===== src/rtl/cpu_types_pkg.sv =====
// Shared CPU-side types: the RAM status encoding and the machine word.
package cpu_types_pkg;

  typedef logic [31:0] word_t;

  typedef enum logic [1:0] {
    FREE   = 2'd0,
    BUSY   = 2'd1,
    ACCESS = 2'd2,
    ERROR  = 2'd3
  } ramstate_t;

endpackage


===== src/rtl/mem_arbiter_if.sv =====
// Bundle of the icache, dcache and RAM signals around mem_arbiter.
// master: the arbiter's view (drives waits, loads and the RAM request). slave: the caches/RAM side.
interface mem_arbiter_if;
  import cpu_types_pkg::*;

  logic      iREN;
  word_t     iaddr;
  logic      iwait;
  word_t     iload;

  logic      dREN;
  logic      dWEN;
  word_t     daddr;
  word_t     dstore;
  logic      dwait;
  word_t     dload;

  logic      ramREN;
  logic      ramWEN;
  word_t     ramaddr;
  word_t     ramstore;
  word_t     ramload;
  ramstate_t ramstate;

  modport master (
    input  iREN, iaddr, dREN, dWEN, daddr, dstore, ramload, ramstate,
    output iwait, iload, dwait, dload, ramREN, ramWEN, ramaddr, ramstore
  );

  modport slave (
    output iREN, iaddr, dREN, dWEN, daddr, dstore, ramload, ramstate,
    input  iwait, iload, dwait, dload, ramREN, ramWEN, ramaddr, ramstore
  );

endinterface


===== src/rtl/mem_arbiter.sv =====
// Single-port RAM arbiter between icache fills and dcache accesses; data has priority.
// Define ARB_STARVE_GUARD_EN to let an instruction in after STARVE_LIMIT data grants.
module mem_arbiter
  import cpu_types_pkg::*;
#(
  parameter int unsigned STARVE_LIMIT = 4
) (
  input  logic          CLK,
  input  logic          nRST,
  mem_arbiter_if.master bus,
  output logic [1:0]    state_o
);

  typedef enum logic [1:0] {
    IDLE   = 2'd0,
    IGRANT = 2'd1,
    DGRANT = 2'd2
  } arb_state_e;

  arb_state_e state_q, state_d;

  // Handshake: a port requests by holding its enable; it is done in the one
  // cycle its wait is 0 (ramstate==ACCESS while granted). ERROR ends the grant
  // with wait still high, so the held request is simply arbitrated again.
  logic d_req;
  logic ram_done;
  logic ram_end;
  logic i_done;
  logic d_done;
  logic starve_hit;

  assign d_req    = bus.dREN | bus.dWEN;
  assign ram_done = (bus.ramstate == ACCESS);
  assign ram_end  = (bus.ramstate == ACCESS) || (bus.ramstate == ERROR);
  assign i_done   = (state_q == IGRANT) && ram_done;
  assign d_done   = (state_q == DGRANT) && ram_done;

`ifdef ARB_STARVE_GUARD_EN
  localparam int unsigned CNT_W = (STARVE_LIMIT < 1) ? 1 : $clog2(STARVE_LIMIT + 1);
  localparam logic [CNT_W-1:0] CNT_MAX = CNT_W'(STARVE_LIMIT);

  logic [CNT_W-1:0] starve_q, starve_d;

  assign starve_hit = bus.iREN && (starve_q == CNT_MAX);

  always_comb begin
    starve_d = starve_q;
    if (i_done || ((state_q == IDLE) && !bus.iREN)) begin
      starve_d = '0;
    end else if (d_done && bus.iREN && (starve_q != CNT_MAX)) begin
      starve_d = starve_q + 1'b1;
    end
  end

  always_ff @(posedge CLK or negedge nRST) begin
    if (!nRST) begin
      starve_q <= '0;
    end else begin
      starve_q <= starve_d;
    end
  end
`else
  localparam int unsigned unused_starve_limit = STARVE_LIMIT;
  assign starve_hit = 1'b0;
`endif

  always_comb begin
    state_d = state_q;
    case (state_q)
      IDLE: begin
        if (d_req && !starve_hit) begin
          state_d = DGRANT;
        end else if (bus.iREN) begin
          state_d = IGRANT;
        end
      end
      IGRANT: begin
        if (!bus.iREN || ram_end) begin
          state_d = IDLE;
        end
      end
      DGRANT: begin
        if (!d_req || ram_end) begin
          state_d = IDLE;
        end
      end
      default: state_d = IDLE;
    endcase
  end

  always_ff @(posedge CLK or negedge nRST) begin
    if (!nRST) begin
      state_q <= IDLE;
    end else begin
      state_q <= state_d;
    end
  end

  // RAM request follows the live enables so a withdrawn request drops at once.
  always_comb begin
    bus.ramREN   = 1'b0;
    bus.ramWEN   = 1'b0;
    bus.ramaddr  = '0;
    bus.ramstore = '0;
    bus.iwait    = 1'b1;
    bus.dwait    = 1'b1;
    case (state_q)
      IGRANT: begin
        bus.ramREN  = bus.iREN;
        bus.ramaddr = bus.iaddr;
        bus.iwait   = !i_done;
      end
      DGRANT: begin
        bus.ramWEN   = bus.dWEN;
        bus.ramREN   = bus.dREN & ~bus.dWEN;
        bus.ramaddr  = bus.daddr;
        bus.ramstore = bus.dstore;
        bus.dwait    = !d_done;
      end
      default: ;
    endcase
  end

  assign bus.iload = bus.ramload;
  assign bus.dload = bus.ramload;
  assign state_o   = state_q;

endmodule


===== src/flat_wrapper.sv =====
// flat-port wrapper written by rule: the top's interface ports become plain ports
module mem_arbiter_flat import cpu_types_pkg::*;
#(
  parameter int unsigned STARVE_LIMIT = 4
)
  (CLK, nRST, state_o, bus_iREN, bus_iaddr, bus_dREN, bus_dWEN, bus_daddr, bus_dstore, bus_ramload, bus_ramstate, bus_iwait, bus_iload, bus_dwait, bus_dload, bus_ramREN, bus_ramWEN, bus_ramaddr, bus_ramstore);
  mem_arbiter_if bus_i ();
  input  logic CLK;
  input  logic nRST;
  output logic [1:0] state_o;
  input wire logic [$bits(bus_i.iREN)-1:0] bus_iREN;
  input wire logic [$bits(bus_i.iaddr)-1:0] bus_iaddr;
  input wire logic [$bits(bus_i.dREN)-1:0] bus_dREN;
  input wire logic [$bits(bus_i.dWEN)-1:0] bus_dWEN;
  input wire logic [$bits(bus_i.daddr)-1:0] bus_daddr;
  input wire logic [$bits(bus_i.dstore)-1:0] bus_dstore;
  input wire logic [$bits(bus_i.ramload)-1:0] bus_ramload;
  input wire logic [$bits(bus_i.ramstate)-1:0] bus_ramstate;
  output wire logic [$bits(bus_i.iwait)-1:0] bus_iwait;
  output wire logic [$bits(bus_i.iload)-1:0] bus_iload;
  output wire logic [$bits(bus_i.dwait)-1:0] bus_dwait;
  output wire logic [$bits(bus_i.dload)-1:0] bus_dload;
  output wire logic [$bits(bus_i.ramREN)-1:0] bus_ramREN;
  output wire logic [$bits(bus_i.ramWEN)-1:0] bus_ramWEN;
  output wire logic [$bits(bus_i.ramaddr)-1:0] bus_ramaddr;
  output wire logic [$bits(bus_i.ramstore)-1:0] bus_ramstore;
  assign bus_i.iREN = bus_iREN;
  assign bus_i.iaddr = bus_iaddr;
  assign bus_i.dREN = bus_dREN;
  assign bus_i.dWEN = bus_dWEN;
  assign bus_i.daddr = bus_daddr;
  assign bus_i.dstore = bus_dstore;
  assign bus_i.ramload = bus_ramload;
  assign bus_i.ramstate = bus_ramstate;
  assign bus_iwait = bus_i.iwait;
  assign bus_iload = bus_i.iload;
  assign bus_dwait = bus_i.dwait;
  assign bus_dload = bus_i.dload;
  assign bus_ramREN = bus_i.ramREN;
  assign bus_ramWEN = bus_i.ramWEN;
  assign bus_ramaddr = bus_i.ramaddr;
  assign bus_ramstore = bus_i.ramstore;
  mem_arbiter #(.STARVE_LIMIT(STARVE_LIMIT)) u_core (.CLK(CLK), .nRST(nRST), .bus(bus_i), .state_o(state_o));
endmodule

===== config.mk =====
export PLATFORM = asap7
export DESIGN_NAME = mem_arbiter_flat
export DESIGN_NICKNAME = d
export VERILOG_FILES = /design/src/rtl/cpu_types_pkg.sv /design/src/rtl/mem_arbiter_if.sv /design/src/rtl/mem_arbiter.sv /design/src/flat_wrapper.sv
export SDC_FILE = /design/constraint.sdc
export NUM_CORES = 1
export LEC_CHECK = 0
export BUFFER_PORTS_ARGS = -buffer_cell BUFx2_ASAP7_75t_R
export CORE_AREA = 0.5 0.5 8.8 9
export CORNER = TC
export DETAILED_ROUTE_END_ITERATION = 8
export DIE_AREA = 0 0 9.3 9.5
export GPL_TIMING_DRIVEN = 0
export PLACE_DENSITY_LB_ADDON = 0.12
export SYNTH_ARGS = -nofsm -noshare
export SYNTH_HDL_FRONTEND = slang
export SYNTH_SLANG_ARGS = --single-unit

===== constraint.sdc =====
# times in ps, capacitances in fF
create_clock -name CLK -period 210 [get_ports CLK]
set_input_delay 10.5 -clock CLK [delete_from_list [all_inputs] [get_ports CLK]]
set_output_delay 10.5 -clock CLK [all_outputs]
set_load 2 [all_outputs]

# [Yosys cells after proc, flatten, opt, wreduce, memory -nomap -nowiden]
# Cells that the tools add are included.
[word_totals] ff_bits=2 output_inout_bits=134 in_bits=135 elab_cells=33 latchBits=0 mem_bits_ro=0 memories=0 ram_bits=0
[classes] n_lt_le_gt_ge=0 div_mod_pow=0 n_eq_ne=7 n_addsub=0 n_shift=0 bitwise_logic=3 multipliers=0 reduce_logical=11 muxes=11
[op_table] operator="$pmux W32 S2" count=1
[op_table] operator="$mux W32" count=1
[op_table] operator="$mux W2" count=4
[op_table] operator="$eq A2 B2 Y1 const B" count=3
[op_table] operator="$pmux W2 S3" count=1
[op_table] operator="$logic_not A1 Y1" count=4
[op_table] operator="$ne A2 B2 Y1 const B" count=2
[op_table] operator="$logic_or A1 B1 Y1" count=3
[op_table] operator="$mux W1" count=3
[op_table] operator="$ne A3 B2 Y1 const B" count=1
[op_table] operator="$reduce_and A3 Y1" count=1
[op_table] operator="$eq A2 B1 Y1 const B" count=1
[op_table] operator="$logic_and A1 B1 Y1" count=2
[op_table] operator="$logic_not A2 Y1" count=1
[op_table] operator="$pmux W1 S2" count=1
[op_table] operator="$and A1 B1 Y1" count=1
[op_table] operator="$not A1 Y1" count=1
[op_table] operator="$or A1 B1 Y1" count=1

# [Longest topological paths before layout]
[logic_depth] depth_word=5 mapped_depth=4 mapped_depth_nobuf=3

# [Worst setup path after synthesis]
# No wires, ideal clock.
[synth_path] path_type="register to output" start="reg u_core.state_q[1] (netlist: u_core.state_o[1])" end="out bus_ramaddr[10]" path_slack_ps=29.1 path_stages_with_launch=5 arrival_time_ps=170.4 path_cell_list="DFFASRHQNx1 -> INVx4 -> AND2x4 -> BUFx6f -> AO22x2"
[synth_between] elab_chain_len=2
[synth_lines] item="start: declaration" line="mem_arbiter.sv:20" rtl="arb_state_e state_q, state_d;"
[synth_lines] item="start signal: assignment" line="mem_arbiter.sv:95" rtl="state_q <= state_d;"
[synth_lines] item="$eq A2 B2 Y1 or $eq A2 B1 Y1 (tied branches)" line="mem_arbiter.sv:107" rtl="case (state_q)"
[synth_lines] item="$pmux W32 S2 (*)" line="mem_arbiter.sv:107"
[synth_lines] item="end: declaration" line="flat_wrapper.sv:25" rtl="output wire logic [$bits(bus_i.ramaddr)-1:0] bus_ramaddr;"
# Mark *: on every way between the ends. The rest lies on a longest branch, timed or not.

# [Worst setup path in the final report]
[layout_path] start="reg u_core.state_q[1] (netlist: u_core.state_o[1])" end="out bus_ramaddr[27]"
# Same word-level chain as after synthesis.

==> impl_metrics.toml <==
[grt]
first_global_vias = 2613
overflow = 0
grt_max_degree = 11
grt_pass1_wl_mm = 1.08
grtUsageTotal_pct = 9.31

[finish]
area_growth_pct = 152
antennaDiodeCount = 0
fin_cells = 486
largest_reg_flops = 2
drive_gt1_share_pct = 89.4
fin_nets = 561

[clock_tree]
clock_sinks = 2
clk_latency_ps = 33
cts_made_buffers = 3
clkTransAtPathRegs_ps = 7
clk_path_buf_depth = 2
tritoncts = "done"
cts_root_buf = "BUFx2"
cts.htree.levels = 1

[worst_setup_path]
worstPathArrival_ps = 221
critical_path.max_stage_delay_ps = 58
end_kind = "primary output"
worstPathRequired_ps = 200
rr_worst_depth = 5
critical_path.max_fanout = 6
path_delay_family = "buffers and inverters"
critPathKind = "reg2out"
crit_buf_inv = 4
cp_num_cells = 6
crit_path_start_kind = "flip-flop"
slowest_stage = "DFFASRHQNx1"
crit_chain = "BUFx3 > INVx4 > AND2x2 > BUFx6f > AO22x2 > BUFx2"
rrSetupSlack_ps = 29

[timing]
finalSetupViolations = 65
rsz0062_at_grt = "true"
setup_slack_ps = -22.0
max_slew_margin_pct = 89.6
fin_crit_ps = 232
finalCritPeriodShare_pct = 110
worst_pin_slew_ps = 33.3
max_freq_ghz = 4.31
finalClockSkew_ps = 0.980
hold_viol = 0
hold_slack_ps = 7.07
slew_viol_final = 0

[yosys]
synthTopCellsByCount = "BUFx2 (66), AND3x1 (33), AO22x2 (30), BUFx6f (6), BUFx4f (4)"
synthFlopType = "DFFASRHQNx1"
netlist_instances = 159
async_flop_share_pct = 100
ys_seq_elements = 2
synth.avg_cell_area_um2 = 0.100
ys_seq_area_share_pct = 4.75
yosysUniqueCellTypes = 19
yosys_warnings = 1
synth.most_common_cell = "BUFx2"
yosysTopAreaCellShare_pct = 30.2
synthTopCellsByArea = "BUFx2 (30%), AO22x2 (27%), AND3x1 (18%), BUFx6f (5.5%), DFFASRHQNx1 (4.8%)"
syn_area_um2 = 16.0
synth_area_leader_cell = "BUFx2"

[die]
die_width_um = 9.30
initial_utilization_pct = 23.2
die_area_um2 = 88.4
coreArea_um2 = 68.7
io_pins = 269
rows = 31
chipHeight_um = 9.50

[placed_design]
dp_cells = 458
dp_hpwl_um = 632
numPortBuffers = 236
pre_cts_slack_ps = -2.56
gp_congestion = 0.592

[route]
dr.first_iter.drc_count = 22
drc = 0
firstDrtPassIters = 4
wire_per_inst_um = 1.54
ant_nets = 0
viasPerCell = 5.48
vias = 2662
finalWirelength_um = 750

[power_and_ir_drop]
power.density_nw_per_um2 = 7700
pwr-share-clk_pct = 6.7
ir_worst_vdd_v = 0.00148
p_int_uw = 197
power.leakage_uw = 0.0425
switching_share_pct = 36.5
p_seq_share_pct = 3.2
power_uw = 310
p_comb_share_pct = 90.1
switchingPower_uw = 113

[status]
outcome = "finished, violations left"
violations = "negative setup slack"

[hold_path]
min_path_cells = 2
worstHoldPathType = "in2reg"

[run]
cap_violations = 0
## path summary, 6_finish.rpt
check                                         startpoint                       endpoint
max in group asynchronous                           nRST  u_core.state_o[1]$_DFFE_PN0P_
hold / removal                                  bus_dREN  u_core.state_o[1]$_DFFE_PN0P_
setup reg to reg           u_core.state_o[0]$_DFFE_PN0P_  u_core.state_o[1]$_DFFE_PN0P_
setup / recovery           u_core.state_o[1]$_DFFE_PN0P_                bus_ramaddr[27]
hold reg to reg            u_core.state_o[1]$_DFFE_PN0P_  u_core.state_o[1]$_DFFE_PN0P_
min in group asynchronous                           nRST  u_core.state_o[0]$_DFFE_PN0P_
## logic make-up after synthesis
kind of cell | count (synthesis) | share of synthesized area, %
compound gates | 37 | 32.5
simple gates | 38 | 21.8
flops | 2 | 4.75
other cells | 1 | 0.274
buf+inv | 81 | 40.7
## cell type report
| type | instances | area [um2] |
|---|---|---|
| Timing Repair Buffer | 261 | 21.7 |
| Multi-Input combinational cell | 76 | 8.75 |
| Buffer | 76 | 6.69 |
| Clock buffer | 3 | 0.219 |
| Tap cell | 62 | 1.81 |
| Fill cell | 386 | 28.5 |
| Inverter | 4 | 0.248 |
| Sequential cell | 2 | 0.758 |
| Tie cell | 2 | 0.0875 |
## power groups by stage
| stage | sequential (uW) | clock, uW | combinational [uW] |
|---|---|---|---|
| 2_1_floorplan | 11.2 | 0 | 124 |
| 3_3_place_gp | 11.5 | 0 | 226 |
| 3_5_place_dp | 11.5 | 0 | 226 |
| 4_1_cts | 10.2 | 21.0 | 254 |
| 5_1_grt | 9.92 | 22.5 | 288 |
| 6_report | 9.89 | 20.8 | 279 |
## metal layers
layer	part of all wire [%]	routed length (um)	vias up	global-route usage, %
M7	0	0	-	0
M1	-	-	1033	-
M6	0	0	0	0
M5	12	87	0	6.12
M3	40	298	320	16.2
M2	29	221	1181	16.1
M4	19	143	128	7.88
## layout by cell type, fill, tap and decap left out
master,Yosys,layout
BUFx12f,0,3
DFFASRHQNx1,2,2
AO32x1,1,1
BUFx6f,6,33
BUFx2,66,260
BUFx4f,4,5
BUFx3,1,38
INVx1,2,2
OA21x2,2,2
INVx3,1,1
INVx4,1,1
TIEHIx1,1,2
AND2x2,1,2
BUFx4,0,1
AO22x1,2,2
OR4x1,2,2
AND2x4,2,2
AND3x1,33,33
AO22x2,30,30
OAI21x1,1,1
OA211x2,1,1
## metrics by stage
| stage | area (um2) | utilization [%] | TNS (ps) |
|---|---|---|---|
| after CTS | 37.6 | 54.7 | -1323 |
| after detailed placement | 35.0 | 51.0 | -28.9 |
| after global placement | 35.0 | 51.0 | -20.6 |
| after floorplan | 16.0 | - | 0 |
| after global routing | 40.2 | 58.5 | -1465 |
| final | 40.2 | 58.5 | -1067 |
## repair_timing
item | 4_1_cts | 5_1_grt
pin swaps | 24 | 5
endpoints found under the setup margin | 64 | 68
hold endpoints to repair | 2 | 0
setup buffers | 6 | 6
cloned | 6 | 5
resized for setup | 48 | 53
hold buffers | 3 | 0
No activity file was read; power rests on OpenSTA's default activity.
